## config.mk

```make
export PLATFORM = asap7
export DESIGN_NAME = bus_demux_flat
export DESIGN_NICKNAME = d
export VERILOG_FILES = /design/src/rtl/bus_demux_pkg.sv /design/src/rtl/bus_demux_if.sv /design/src/rtl/bus_demux_timeout_ctr.sv /design/src/rtl/bus_demux.sv /design/src/flat_wrapper.sv
export SDC_FILE = /design/constraint.sdc
export NUM_CORES = 1
export LEC_CHECK = 0
export BUFFER_PORTS_ARGS = -buffer_cell BUFx2_ASAP7_75t_R
export CAP_MARGIN = 20
export CORE_MARGIN = 1.2
export CORE_UTILIZATION = 40
export CORNER = BC
export DETAILED_ROUTE_END_ITERATION = 8
export GPL_ROUTABILITY_DRIVEN = 0
export PLACE_DENSITY = 0.81
export SETUP_SLACK_MARGIN = 2.0
export SLEW_MARGIN = 10
export SYNTH_ARGS = -nofsm -noshare
export SYNTH_HDL_FRONTEND = slang
export SYNTH_SLANG_ARGS = --single-unit
```

## constraint.sdc

```tcl
# times in ps, capacitances in fF
create_clock -name clk -period 250 [get_ports clk]
set_input_delay 50 -clock clk [delete_from_list [all_inputs] [get_ports clk]]
set_output_delay 50 -clock clk [all_outputs]
set_load 2 [all_outputs]
```

## src/rtl/bus_demux_pkg.sv

```systemverilog
// Shared definitions for the CPU data-side bus demultiplexer and its helpers.
// State encodings, default widths, the peripheral window base and the abort pattern.
package bus_demux_pkg;

   localparam int          DATA_W_DEF      = 32;
   localparam logic [31:0] PERIPH_BASE_DEF = 32'hFFFF_0000;
   localparam logic [31:0] ERR_DATA        = 32'hDEAD_BEEF;

   typedef enum logic [1:0] {
      IDLE  = 2'd0,
      ISSUE = 2'd1
   } state_t;

endpackage

```

## src/rtl/bus_demux_if.sv

```systemverilog
// CPU-side and target-side signals of the data-bus demultiplexer.
// Handshake: a target completes a request in any cycle where its valid and ready are both 1.
interface bus_demux_if #(
   parameter int DATA_W = 32
);

   logic              cpu_req;
   logic              cpu_we;
   logic [DATA_W-1:0] cpu_addr;
   logic [DATA_W-1:0] cpu_wdata;
   logic              cpu_busy;
   logic [DATA_W-1:0] cpu_rdata;
   logic              cpu_done;
   logic              cpu_err;

   logic              a_valid;
   logic              a_we;
   logic [DATA_W-1:0] a_addr;
   logic [DATA_W-1:0] a_wdata;
   logic              a_ready;
   logic [DATA_W-1:0] a_rdata;

   logic              b_valid;
   logic              b_we;
   logic [DATA_W-1:0] b_addr;
   logic [DATA_W-1:0] b_wdata;
   logic              b_ready;
   logic [DATA_W-1:0] b_rdata;

   modport slave (
      input  cpu_req, cpu_we, cpu_addr, cpu_wdata,
      output cpu_busy, cpu_rdata, cpu_done, cpu_err,
      output a_valid, a_we, a_addr, a_wdata,
      input  a_ready, a_rdata,
      output b_valid, b_we, b_addr, b_wdata,
      input  b_ready, b_rdata
   );

   modport master (
      output cpu_req, cpu_we, cpu_addr, cpu_wdata,
      input  cpu_busy, cpu_rdata, cpu_done, cpu_err,
      input  a_valid, a_we, a_addr, a_wdata,
      output a_ready, a_rdata,
      input  b_valid, b_we, b_addr, b_wdata,
      output b_ready, b_rdata
   );

endinterface

```

## src/rtl/bus_demux_timeout_ctr.sv

```systemverilog
// Wait-cycle counter for a bus master; expire flags the last permitted wait cycle.
// Reusable by any master that must abort a request to an unresponsive target.
module bus_timeout_ctr #(
   parameter int TIMEOUT = 15
) (
   input  logic clk,
   input  logic rst_n,
   input  logic clear,
   input  logic enable,
   output logic expire
);

   logic [7:0] cnt;

   always_ff @(posedge clk) begin
      if (!rst_n) begin
         cnt <= '0;
      end else if (clear) begin
         cnt <= '0;
      end else if (enable) begin
         cnt <= cnt + 8'd1;
      end
   end

   // Flagged one count early so the abort lands exactly TIMEOUT cycles after issue.
   assign expire = enable && (cnt == 8'(TIMEOUT - 1));

endmodule

```

## src/rtl/bus_demux.sv

```systemverilog
// Routes one registered CPU data transaction to RAM (port A) or peripherals (port B)
// by address, stalls the CPU until the target answers, and aborts on timeout.
module bus_demux
   import bus_demux_pkg::*;
#(
   parameter int                DATA_W      = DATA_W_DEF,
   parameter logic [DATA_W-1:0] PERIPH_BASE = PERIPH_BASE_DEF,
   parameter int                TIMEOUT     = 15
) (
   input  logic             clk,
   input  logic             rst_n,
   bus_demux_if.slave       bus,
   output state_t           dbg_state
);

   state_t            state, state_nxt;
   logic              req_we, req_sel;
   logic [DATA_W-1:0] req_addr, req_wdata;
   logic              done_q, err_q, done_nxt, err_nxt;
   logic [DATA_W-1:0] rdata_q, rdata_nxt;
   logic              sel_ready, expire, issuing;
   logic [DATA_W-1:0] sel_rdata;

   assign issuing   = (state == ISSUE);
   assign sel_ready = req_sel ? bus.b_ready : bus.a_ready;
   assign sel_rdata = req_sel ? bus.b_rdata : bus.a_rdata;

   bus_timeout_ctr #(.TIMEOUT(TIMEOUT)) u_timeout (
      .clk    (clk),
      .rst_n  (rst_n),
      .clear  (!issuing),
      .enable (issuing && !sel_ready),
      .expire (expire)
   );

   always_ff @(posedge clk) begin
      if (!rst_n) begin
         state     <= IDLE;
         req_we    <= 1'b0;
         req_sel   <= 1'b0;
         req_addr  <= '0;
         req_wdata <= '0;
         done_q    <= 1'b0;
         err_q     <= 1'b0;
         rdata_q   <= '0;
      end else begin
         state   <= state_nxt;
         done_q  <= done_nxt;
         err_q   <= err_nxt;
         rdata_q <= rdata_nxt;
         if (state == IDLE && bus.cpu_req) begin
            req_we    <= bus.cpu_we;
            req_sel   <= (bus.cpu_addr >= PERIPH_BASE);
            req_addr  <= bus.cpu_addr;
            req_wdata <= bus.cpu_wdata;
         end
      end
   end

   always_comb begin
      state_nxt = state;
      done_nxt  = 1'b0;
      err_nxt   = 1'b0;
      rdata_nxt = rdata_q;
      case (state)
         IDLE: begin
            if (bus.cpu_req) state_nxt = ISSUE;
         end
         ISSUE: begin
            // A ready in the expiry cycle still completes normally.
            if (sel_ready) begin
               state_nxt = IDLE;
               done_nxt  = 1'b1;
               if (!req_we) rdata_nxt = sel_rdata;
            end else if (expire) begin
               state_nxt = IDLE;
               done_nxt  = 1'b1;
               err_nxt   = 1'b1;
               rdata_nxt = DATA_W'(ERR_DATA);
            end
         end
         default: state_nxt = IDLE;
      endcase
   end

   // Unselected port and idle ports present all-zero fields.
   assign bus.a_valid = issuing && !req_sel;
   assign bus.a_we    = bus.a_valid && req_we;
   assign bus.a_addr  = bus.a_valid ? req_addr  : '0;
   assign bus.a_wdata = bus.a_valid ? req_wdata : '0;
   assign bus.b_valid = issuing && req_sel;
   assign bus.b_we    = bus.b_valid && req_we;
   assign bus.b_addr  = bus.b_valid ? req_addr  : '0;
   assign bus.b_wdata = bus.b_valid ? req_wdata : '0;

   assign bus.cpu_busy  = issuing;
   assign bus.cpu_done  = done_q;
   assign bus.cpu_err   = err_q;
   assign bus.cpu_rdata = rdata_q;
   assign dbg_state     = state;

endmodule

```

## src/flat_wrapper.sv

```systemverilog
// flat-port wrapper written by rule: the top's interface ports become plain ports
module bus_demux_flat import bus_demux_pkg::*;
#(
   parameter int                DATA_W      = DATA_W_DEF,
   parameter logic [DATA_W-1:0] PERIPH_BASE = PERIPH_BASE_DEF,
   parameter int                TIMEOUT     = 15
)
  (clk, rst_n, dbg_state, bus_cpu_req, bus_cpu_we, bus_cpu_addr, bus_cpu_wdata, bus_cpu_busy, bus_cpu_rdata, bus_cpu_done, bus_cpu_err, bus_a_valid, bus_a_we, bus_a_addr, bus_a_wdata, bus_a_ready, bus_a_rdata, bus_b_valid, bus_b_we, bus_b_addr, bus_b_wdata, bus_b_ready, bus_b_rdata);
  bus_demux_if #(.DATA_W(DATA_W)) bus_i ();
  input  logic clk;
  input  logic rst_n;
  output state_t dbg_state;
  input wire logic [$bits(bus_i.cpu_req)-1:0] bus_cpu_req;
  input wire logic [$bits(bus_i.cpu_we)-1:0] bus_cpu_we;
  input wire logic [$bits(bus_i.cpu_addr)-1:0] bus_cpu_addr;
  input wire logic [$bits(bus_i.cpu_wdata)-1:0] bus_cpu_wdata;
  output wire logic [$bits(bus_i.cpu_busy)-1:0] bus_cpu_busy;
  output wire logic [$bits(bus_i.cpu_rdata)-1:0] bus_cpu_rdata;
  output wire logic [$bits(bus_i.cpu_done)-1:0] bus_cpu_done;
  output wire logic [$bits(bus_i.cpu_err)-1:0] bus_cpu_err;
  output wire logic [$bits(bus_i.a_valid)-1:0] bus_a_valid;
  output wire logic [$bits(bus_i.a_we)-1:0] bus_a_we;
  output wire logic [$bits(bus_i.a_addr)-1:0] bus_a_addr;
  output wire logic [$bits(bus_i.a_wdata)-1:0] bus_a_wdata;
  input wire logic [$bits(bus_i.a_ready)-1:0] bus_a_ready;
  input wire logic [$bits(bus_i.a_rdata)-1:0] bus_a_rdata;
  output wire logic [$bits(bus_i.b_valid)-1:0] bus_b_valid;
  output wire logic [$bits(bus_i.b_we)-1:0] bus_b_we;
  output wire logic [$bits(bus_i.b_addr)-1:0] bus_b_addr;
  output wire logic [$bits(bus_i.b_wdata)-1:0] bus_b_wdata;
  input wire logic [$bits(bus_i.b_ready)-1:0] bus_b_ready;
  input wire logic [$bits(bus_i.b_rdata)-1:0] bus_b_rdata;
  assign bus_i.cpu_req = bus_cpu_req;
  assign bus_i.cpu_we = bus_cpu_we;
  assign bus_i.cpu_addr = bus_cpu_addr;
  assign bus_i.cpu_wdata = bus_cpu_wdata;
  assign bus_cpu_busy = bus_i.cpu_busy;
  assign bus_cpu_rdata = bus_i.cpu_rdata;
  assign bus_cpu_done = bus_i.cpu_done;
  assign bus_cpu_err = bus_i.cpu_err;
  assign bus_a_valid = bus_i.a_valid;
  assign bus_a_we = bus_i.a_we;
  assign bus_a_addr = bus_i.a_addr;
  assign bus_a_wdata = bus_i.a_wdata;
  assign bus_i.a_ready = bus_a_ready;
  assign bus_i.a_rdata = bus_a_rdata;
  assign bus_b_valid = bus_i.b_valid;
  assign bus_b_we = bus_i.b_we;
  assign bus_b_addr = bus_i.b_addr;
  assign bus_b_wdata = bus_i.b_wdata;
  assign bus_i.b_ready = bus_b_ready;
  assign bus_i.b_rdata = bus_b_rdata;
  bus_demux #(.DATA_W(DATA_W), .PERIPH_BASE(PERIPH_BASE), .TIMEOUT(TIMEOUT)) u_core (.clk(clk), .rst_n(rst_n), .bus(bus_i), .dbg_state(dbg_state));
endmodule
```

-- Word level (Yosys, flattened, before mapping)
Index checks and enable logic that the tools add are counted.
W data, S select, Z words.
- reductions and logical operators: 15
- magnitude comparators: 1
- bitwise gates (word level): 2
- equality and inequality tests: 5
- mux-type cells: 15
- $add $sub $neg: 1
- operators with widths (cell ; number):
    $mux W32 ; 8
    $ge A32 B32 Y1 const B ; 1
    $add A8 B1 Y8 const B ; 1
    $eq A8 B4 Y1 const B ; 1
    $logic_and A1 B1 Y1 ; 7
    $mux W2 ; 3
    $ne A2 B2 Y1 const B ; 2
    $pmux W2 S2 ; 1
    $reduce_and A2 Y1 ; 2
    $mux W1 ; 3
    $ne A3 B1 Y1 const B ; 1
    $reduce_and A3 Y1 ; 1
    $reduce_or A3 Y1 ; 1
    $eq A2 B1 Y1 const B ; 1
    $logic_not A1 Y1 ; 2
    $logic_not A2 Y1 ; 1
    $not A1 Y1 ; 2
    $reduce_bool A2 Y1 ; 1
- register bits: 110
- output and inout bits: 169
- word-level logic and storage cells: 48

-- Depth between registers and ports, before layout
Gate-level depths: netlist (run 1).
- word-level depth: 7
- gate-level depth with buffers: 8
- mapped depth without buffers: 4

-- Cells and area by module
From an unflattened synthesis (run 1), not the netlist that was laid out.
- cell total of the unflattened synthesis: 662
- area total of the unflattened synthesis: 87.378 sq um
- by module, submodules not included (module ; area an instance (sq um) ; sequential area each (sq um) ; instances ; cells an instance):
    bus_demux ; 82.071 ; 29.452 ; 1 ; 622
    bus_timeout_ctr ; 5.307 ; 2.333 ; 1 ; 40

-- Least setup slack after synthesis (run 1)
No wires, ideal clock.
- kind: reg-to-output
- start point: reg u_core.state[0], in the netlist u_core.dbg_state[0]
- end point: out bus_a_addr[0]
- stages on the path, launching flop included: 7
- data required time: 200.0 ps
- path buffers: 3
- arrival: 157.5 ps
- slack: 42.5 ps
- path through: DFFHQNx1 -> BUFx2 -> INVx1 -> NAND2x1 -> BUFx2 -> BUFx2 -> NOR2x1
- cells in the longest elaborated chain, start to end: 3
- RTL lines (what ; RTL line ; text):
    start: declaration ; bus_demux.sv:16 ; state_t state, state_nxt;
    start signal: assignment ; bus_demux.sv:47 ; state <= state_nxt;
    $eq A2 B1 Y1 ; bus_demux.sv:24 ; assign issuing = (state == ISSUE);
    $logic_and A1 B1 Y1 ; bus_demux.sv:87 ; assign bus.a_valid = issuing && !req_sel;
    $mux W32 ; bus_demux.sv:89 ; assign bus.a_addr = bus.a_valid ? req_addr : '0;
    end: declaration ; flat_wrapper.sv:23 ; output wire logic [$bits(bus_i.a_addr)-1:0] bus_a_addr;
No other way between the ends.

-- Worst setup path in the final report (run 1)
- start point: reg u_core.req_sel
- end point: out bus_b_addr[23]
- cells in the longest elaborated chain, start to end: 2
- RTL lines (what ; RTL line ; text):
    start: declaration ; bus_demux.sv:17 ; logic req_we, req_sel;
    start signal: assignment ; bus_demux.sv:53 ; req_sel <= (bus.cpu_addr >= PERIPH_BASE);
    $logic_and A1 B1 Y1 ; bus_demux.sv:91 ; assign bus.b_valid = issuing && req_sel;
    $mux W32 ; bus_demux.sv:93 ; assign bus.b_addr = bus.b_valid ? req_addr : '0;
    end: declaration ; flat_wrapper.sv:29 ; output wire logic [$bits(bus_i.b_addr)-1:0] bus_b_addr;
No other way between the ends.

==> metrics.yaml, run 1 <==
mostFrequentLayoutCell: "BUFx2"
yosys-top-cells-area: "DFFHQNx1 (38%), NOR2x1 (14%), OA211x2 (9.0%), NAND2x1 (7.0%), AOI221x1 (6.0%)"
cpPeakStageDelay_ps: 43
path_class: "flop to output pin"
cp_top_family: "buffers and inverters"
crit_slowest_cell: "DFFHQNx1"
root_buffer: "BUFx4"
final_cells: 1050
cellLeakagePower_nw: 73.9
synth.avg_cell_area_um2: 0.130
fin_util_pct: 55.9
clock_skew_ps: 4.03
synth_top_area_share_pct: 37.6
yosysUniqueCellTypes: 33
fin_nets: 1074
multi_input_area_um2: 47.8
cp.buffers_inverters: 4
first_pass_iters: 4
diodes: 0
insertion_delay_ps: 51
num_vias: 7150
h-tree-depth: 3
dieArea_um2: 287
synth.ff_latch_count: 109
regArea_um2: 31.8
place_ws_ps: 26.1
start_util_pct: 40.8
worst_hold_startpoint: "bus_a_rdata[31]"
num-fill-cells: 988
cts_buffer_depth: 2
grtUsagem3_pct: 15.3
place_inst: 1015
via_per_inst: 6.81
tns_ps: -66.5
hpwl_um: 1760
syn_nets: 783
mostFrequentLayoutCells: "BUFx2 (246), DFFHQNx1 (109), NOR2x1 (96)"
fp.dieW_um: 16.9
vdd_drop_max_v: 0.00539
crit_chain: "BUFx10 -> BUFx6f -> OR2x6 -> BUFx4 -> NOR2x1 -> BUFx2"
netlist_instances: 649
endpoint_kind: "output pin"
power_density_mw_per_mm2: 13100
numCtsBuffers: 9
r2r_start: "u_core.req_sel$_SDFFE_PN0P_"
grt_pass1_wl_um: 3450
maxSlewHeadroom_pct: 58.4
grt_max_degree: 87
tightest_slew_ps: 133
routed_wl_um: 2450
wl_m4_um: 388
cp.depth: 6
grt.m4_usage_pct: 6.04
crit_path_max_fanout: 7
achievable-frequency_mhz: 3880
m2_usage_pct: 21.6
grt_pass1_vias: 6476
finalCriticalPeriod_ps: 258
report.final.slew_viol_count: 0
hold_path_depth: 3
route.m3.wl_um: 1030
total_power_mw: 1.52
setup.worst_path.start_class: "flop"
setup_viol: 36
outcome: "finished, violations left"
arrival_ps: 208
core_um2: 207
ff2ff_path_depth: 6
dieHeight_um: 16.9
grt_util_all_layers_pct: 9.29
drtAntennaViolNets: 0
violations: "setup timing"
post-route-period-util_pct: 103
cts_tree: "built"
yosysTopAreaCell: "DFFHQNx1"
path_clk_slew_ps: 25
clock-sinks: 109
drt-m2-wl_um: 900
drt-initial-drc-count: 213
areaGrowthSynthToFinish_pct: 37.0
drv_cap: 0
grt_setup_unrepaired: "yes"
wl_per_cell_um: 2.33
drive_gt1_share_pct: 55.3
yosysWarnings: 1
synth_area_um2: 84.5
hold_path.class: "input pin to flop"
overflow: 0
hold_viol_final: 0
io_buffers: 301
required_ps: 200
yosysSeqAreaShare_pct: 37.6
remaining_drc_errors: 0
num_rows: 53
grt-busiest-layer: "M2"
ios: 303
final.setup.worst_slack_ps: -7.78
cp-startpoint: "u_core.req_sel$_SDFFE_PN0P_"
## repair_timing
action	4_1_cts	5_1_grt
setup buffers	4	5
pin swaps	0	3
cloned	1	10
endpoints found under the setup margin	129	116
gates resized for setup	8	122
hold buffers	0	0
## area by class of cell
cell class | instances | share of cell area (%)
clock buffer | 11 | 1.55
clock inverter | 4 | 0.365
inverter | 48 | 1.81
multi-input combinational | 431 | 41.3
sequential | 109 | 27.5
tap | 106 | 2.67
tie | 1 | 0.0378
timing repair buffer | 340 | 24.8
## kinds of logic (layout without fill, tap and decap cells)
group / Yosys count / in the layout / share of synthesized area (%)
AOI/OAI and AO/OA: 148 / 148 / 23.6
xor gates and xnor gates: 1 / 1 / 0.190
buffers and inverters: 109 / 403 / 8.48
DFF: 109 / 109 / 37.6
other: 1 / 1 / 0.0518
and+or+nand+nor: 281 / 282 / 30.0
## per-layer routing
| layer | vias up | share of wire, % |
|---|---|---|
| M7 | - | 0 |
| M6 | 0 | 0 |
| M5 | 0 | 5.3 |
| M4 | 127 | 16 |
| M3 | 520 | 42 |
| M2 | 3741 | 37 |
| M1 | 2762 | - |
## synth_stat cells
| cell | n |
|---|---|
| AND2x2 | 25 |
| AND2x4 | 1 |
| AND3x1 | 7 |
| AND4x1 | 4 |
| AND5x1 | 11 |
| AND5x2 | 1 |
| AO211x2 | 2 |
| AO21x1 | 17 |
| AO221x1 | 3 |
| AO31x2 | 4 |
| AO32x1 | 1 |
| AOI211x1 | 1 |
| AOI21x1 | 2 |
| AOI221x1 | 25 |
| BUFx12f | 1 |
| BUFx2 | 51 |
| BUFx3 | 4 |
| BUFx6f | 5 |
| DFFHQNx1 | 109 |
| INVx1 | 48 |
| NAND2x1 | 68 |
| NOR2x1 | 131 |
| NOR3x1 | 1 |
| OA211x2 | 65 |
| OA21x2 | 2 |
| OA31x2 | 2 |
| OAI21x1 | 24 |
| OR2x2 | 26 |
| OR3x1 | 4 |
| OR4x1 | 1 |
| OR5x1 | 1 |
| TIELOx1 | 1 |
| XNOR2x2 | 1 |
## per-stage QoR
stage                     area (µm²)  hold slack (ps)
final                            116             15.7
after floorplan                 84.5             37.9
after global placement           107             39.6
after global routing             116             11.9
after detailed placement         107             39.3
after CTS                        110             14.7
## registers in the layout, summed over array words and instances, names as in the netlist
signal and count:
u_core.bus.cpu_done 1, u_core.bus.cpu_rdata 32, u_core.dbg_state 1, u_core.req_wdata 32, u_core.u_timeout.cnt 8, u_core.req_addr 32, u_core.req_we 1, u_core.req_sel 1
u_core.bus.cpu_err 1
## report_power, final
group / leakage (nW) / switching, mW / internal, mW
Clock: 1.94 / 0.240 / 0.207
Sequential: 17.7 / 0.0597 / 0.709
Combinational: 54.3 / 0.143 / 0.160
## path summary, 6_finish.rpt
kind | endpoint | slack, ps
min reg2reg | u_core.bus.cpu_rdata[1]$_SDFFE_PN0P_ | 40
max reg2reg | u_core.bus.cpu_rdata[26]$_SDFFE_PN0P_ | 14
max | bus_b_addr[23] | -8
min | u_core.bus.cpu_rdata[31]$_SDFFE_PN0P_ | 16
## worst min-delay path, stage by stage
cell	delay, ps
BUFx2	11
OAI21x1	9
AOI221x1	10
(Power assumes the default switching activity.)
==> run 2, diff against run 1 <==
--- a/config.mk
+++ b/config.mk
@@ -13,6 +13,7 @@
 export DETAILED_ROUTE_END_ITERATION = 8
 export GPL_ROUTABILITY_DRIVEN = 0
 export PLACE_DENSITY = 0.81
+export RECOVER_POWER = 25
 export SETUP_SLACK_MARGIN = 2.0
 export SLEW_MARGIN = 10
 export SYNTH_ARGS = -nofsm -noshare
==> metrics.yaml, run 2 (same netlist as run 1, synthesis figures left out) <==
mostFrequentLayoutCells: "BUFx2 (247), DFFHQNx1 (109), NOR2x1 (96)"
grt_pass1_vias: 6476
report.final.slew_viol_count: 0
io_buffers: 301
violations: "setup timing"
setup_viol: 37
dieArea_um2: 287
areaGrowthSynthToFinish_pct: 36.9
post-route-period-util_pct: 104
insertion_delay_ps: 51
fin_nets: 1074
fp.dieW_um: 16.9
endpoint_kind: "output pin"
diodes: 0
dieHeight_um: 16.9
cp_top_family: "buffers and inverters"
ios: 303
crit_path_max_fanout: 7
numCtsBuffers: 9
place_inst: 1015
mostFrequentLayoutCell: "BUFx2"
cpPeakStageDelay_ps: 43
vdd_drop_max_v: 0.00539
finalInstanceArea_um2: 116
grt_util_all_layers_pct: 9.29
setup.worst_path.start_class: "flop"
holdBufCountCts: 0
grt_setup_unrepaired: "yes"
drive_gt1_share_pct: 55.2
num_rows: 53
required_ps: 200
hpwl_um: 1760
clock-sinks: 109
first_pass_iters: 4
maxSlewHeadroom_pct: 51.1
crit_slowest_cell: "DFFHQNx1"
final.setup.worst_slack_ps: -8.88
wl_per_cell_um: 2.34
overflow: 0
crit_chain: "BUFx10 -> BUFx6f -> OR2x6 -> BUFx4 -> NOR2x1 -> BUFx2"
start_util_pct: 40.8
final_cells: 1050
remaining_drc_errors: 0
grt_pass1_wl_um: 3450
core_um2: 207
total_power_mw: 1.52
clock_skew_ps: 4.03
drv_cap: 0
power_density_mw_per_mm2: 13100
achievable-frequency_mhz: 3860
cts_tree: "built"
root_buffer: "BUFx4"
num_vias: 7249
h-tree-depth: 3
routed_wl_um: 2460
path_class: "flop to output pin"
tightest_slew_ps: 156
via_per_inst: 6.90
outcome: "finished, violations left"
drt-initial-drc-count: 236
tns_ps: -71.6
drtAntennaViolNets: 0
grt_max_degree: 87
arrival_ps: 209
cts_buffer_depth: 2
finalCriticalPeriod_ps: 259
place_area_um2: 107
path_clk_slew_ps: 25
hold_viol_final: 0
cellLeakagePower_nw: 73.8
cp.buffers_inverters: 4
num-fill-cells: 989
hold_path.class: "input pin to flop"
==> run 2: cell types whose count changed in the layout (fill, tap and decap cells not counted) <==
cell | before | now
BUFx3 | 70 | 69
BUFx2 | 246 | 247
NAND2x2 | 2 | 1
NAND2x1 | 66 | 67
==> run 2: worst paths after layout <==
path / endpoint / cells past startpoint / start / slack, ps
worst max-delay path: bus_b_addr[23] / 6 / u_core.req_sel$_SDFFE_PN0P_ / -9
worst min-delay path: u_core.bus.cpu_rdata[31]$_SDFFE_PN0P_ / 3 / bus_a_rdata[31] / 16
worst max register to register: u_core.req_addr[15]$_SDFFE_PN0P_ / 6 / u_core.dbg_state[0]$_SDFFE_PN0P_ / 10
worst min register to register: u_core.bus.cpu_rdata[1]$_SDFFE_PN0P_ / 1 / u_core.bus.cpu_rdata[1]$_SDFFE_PN0P_ / 40
==> run 2: tightest hold or removal path, cell delays in order <==
cell and delay (ps):
BUFx2 11, OAI21x1 9, AOI221x1 10
==> run 2: final cells by class <==
class	instances	area, µm²	area share, %
clock buffers	11	1.79	1.55
clock inverters	4	0.423	0.366
inverters	48	2.10	1.82
multi-input cells	431	47.7	41.3
flip-flops and latches	109	31.8	27.5
well taps	106	3.09	2.67
tie cells	1	0.0437	0.0378
repair buffers	340	28.7	24.8
==> run 2: what timing repair did <==
action                                  CTS  global route
resized for setup                         8           122
endpoints found under the setup margin  129           116
endpoints found under the hold margin     0             0
pin swaps                                 0             3
setup buffers                             4             5
cloned                                    1            10
==> run 2: per-layer routing <==
layer | global-route usage (%) | wire length, µm
M2 | 21.6 | 897
M3 | 15.3 | 1040
M4 | 6.04 | 391
M5 | 3.33 | 129
M6 | 0 | 0
M7 | 0 | 0
==> run 2: through the flow <==
step	hold slack (ps)	worst slack [ps]	utilization, %
floorplan	37.9	42.5	-
global placement	39.6	30.3	51.5
detailed placement	39.3	26.1	51.5
CTS	14.7	1.17	53.0
global route	11.9	-13.3	55.9
finish	15.6	-8.88	55.9
==> run 2: power breakdown <==
part           total (mW)  switching [mW]  internal [mW]
clock network       0.447           0.240          0.207
registers           0.769          0.0598          0.709
logic               0.304           0.143          0.161
total                1.52           0.443           1.08
==> run 3, diff against run 2 <==
--- a/config.mk
+++ b/config.mk
@@ -5,8 +5,10 @@
 export SDC_FILE = /design/constraint.sdc
 export NUM_CORES = 1
 export LEC_CHECK = 0
+export ABC_CLOCK_PERIOD_IN_PS = 250
 export BUFFER_PORTS_ARGS = -buffer_cell BUFx2_ASAP7_75t_R
 export CAP_MARGIN = 20
+export CORE_ASPECT_RATIO = 0.6
 export CORE_MARGIN = 1.2
 export CORE_UTILIZATION = 40
 export CORNER = BC
@@ -14,6 +16,7 @@
 export GPL_ROUTABILITY_DRIVEN = 0
 export PLACE_DENSITY = 0.81
 export RECOVER_POWER = 25
+export REMOVE_ABC_BUFFERS = 1
 export SETUP_SLACK_MARGIN = 2.0
 export SLEW_MARGIN = 10
 export SYNTH_ARGS = -nofsm -noshare
==> metrics.yaml, run 3 (same netlist as run 1, synthesis figures left out) <==
power.net_switching_mw: 0.417
power_density_mw_per_mm2: 14100
hold_path.class: "input pin to flop"
dieHeight_um: 13.7
pwr-share-seq_pct: 48.6
intPower_mw: 1.15
remaining_drc_errors: 0
setup_viol: 0
combPwrFrac_pct: 18.3
arrival_ps: 193
endpoint_kind: "output pin"
ios: 303
tightest_slew_ps: 127
via_per_inst: 6.98
holdBufCountCts: 0
drive_gt1_share_pct: 51.8
root_buffer: "BUFx4"
core_um2: 207
swShare_pct: 26.6
numCtsBuffers: 9
cts_tree: "built"
areaGrowthSynthToFinish_pct: 31.3
drv_cap: 0
vdd_drop_max_v: 0.00543
dieArea_um2: 289
hold_viol_final: 0
fin_nets: 1071
grt_pass1_vias: 6643
clock-sinks: 109
clock_skew_ps: 4.41
insertion_delay_ps: 51
post-route-period-util_pct: 97.1
mostFrequentLayoutCells: "BUFx2 (302), NOR2x1 (129), DFFHQNx1 (108)"
finalInstanceArea_um2: 111
required_ps: 200
outcome: "finished clean"
maxSlewHeadroom_pct: 60.3
crit_path_max_fanout: 15
grt_setup_unrepaired: "yes"
fp.dieW_um: 21.2
grt_pass1_wl_um: 3490
grt_util_all_layers_pct: 9.34
overflow: 0
report.final.slew_viol_count: 0
num_rows: 41
setup.worst_path.start_class: "flop"
mostFrequentLayoutCell: "BUFx2"
achievable-frequency_mhz: 4120
routed_wl_um: 2310
place_ws_ps: 25.2
p_clk_share_pct: 33.1
hpwl_um: 1830
diodes: 0
finalCriticalPeriod_ps: 243
drtAntennaViolNets: 0
grt_max_degree: 42
h-tree-depth: 3
place_area_um2: 107
fin_util_pct: 53.6
first_pass_iters: 4
num_vias: 7151
path_clk_slew_ps: 28
wl_per_cell_um: 2.26
cellLeakagePower_nw: 67.8
cts_buffer_depth: 2
io_buffers: 301
drt-initial-drc-count: 161
final.setup.worst_slack_ps: 7.21
tns_ps: 0
path_class: "flop to output pin"
start_util_pct: 40.8
-- run 3: cell types whose count changed in the layout (fill, tap and decap cells not counted), sizes merged --
| cell | previous run | this run |
|---|---|---|
| INV | 52 | 49 |
| BUF | 351 | 353 |
| OR2 | 27 | 26 |
-- run 3: per-stage QoR --
step	total power, mW	hold WS [ps]	cells
3_3_place_gp	1.06	40.9	1001
6_report	1.57	14.0	1024
4_1_cts	1.57	13.5	1021
2_1_floorplan	0.981	38.1	588
5_1_grt	1.60	12.0	1024
3_5_place_dp	1.07	41.3	1001
-- run 3: per-layer routing --
| metal | wire length (µm) | up-vias | global-route usage, % |
|---|---|---|---|
| M7 | 0 | - | 0 |
| M6 | 0 | 0 | 0 |
| M5 | 144 | 0 | 3.02 |
| M4 | 310 | 167 | 5.18 |
| M3 | 888 | 556 | 15.2 |
| M2 | 966 | 3672 | 22.7 |
| M1 | - | 2756 | - |
-- run 3: cell type report --
class | count | area, µm²
Timing Repair Buffer | 338 | 26.0
Fill cell | 1051 | 96.0
Multi-Input combinational cell | 430 | 45.7
Clock inverter | 1 | 0.102
Tie cell | 1 | 0.0437
Tap cell | 82 | 2.39
Clock buffer | 15 | 2.65
Inverter | 48 | 2.11
Sequential cell | 109 | 31.8
-- run 3: timing repair --
item                                    CTS  global route
endpoints found under the setup margin  123            60
hold endpoints to repair                  0             0
setup buffers                             4             4
pin swaps                                 1             1
cloned                                    0             0
gates resized for setup                   4             9
-- run 3: worst max-delay path, cell delays in order, from the launching register on --
cell and delay (ps):
DFFHQNx1 44, BUFx3 18, OR2x6 23, BUFx4f 24
NOR2x1 11, BUFx2 17
-- run 3: final timing paths --
path,startpoint,endpoint,slack (ps),cells after the start
hold reg to reg,u_core.bus.cpu_rdata[1]$_SDFFE_PN0P_,u_core.bus.cpu_rdata[1]$_SDFFE_PN0P_,43,1
setup / recovery,u_core.dbg_state[0]$_SDFFE_PN0P_,bus_b_addr[11],7,5
hold / removal,bus_a_rdata[23],u_core.bus.cpu_rdata[23]$_SDFFE_PN0P_,14,3
setup reg to reg,u_core.req_sel$_SDFFE_PN0P_,u_core.bus.cpu_rdata[7]$_SDFFE_PN0P_,19,6
-- run 3: power by group through the flow --
stage                     combinational [mW]  sequential, mW  clock, mW
after floorplan                        0.200           0.781          0
after global placement                 0.278           0.785          0
after detailed placement               0.282           0.785          0
after CTS                              0.285           0.760      0.524
after global routing                   0.300           0.764      0.540
final                                  0.287           0.761      0.518
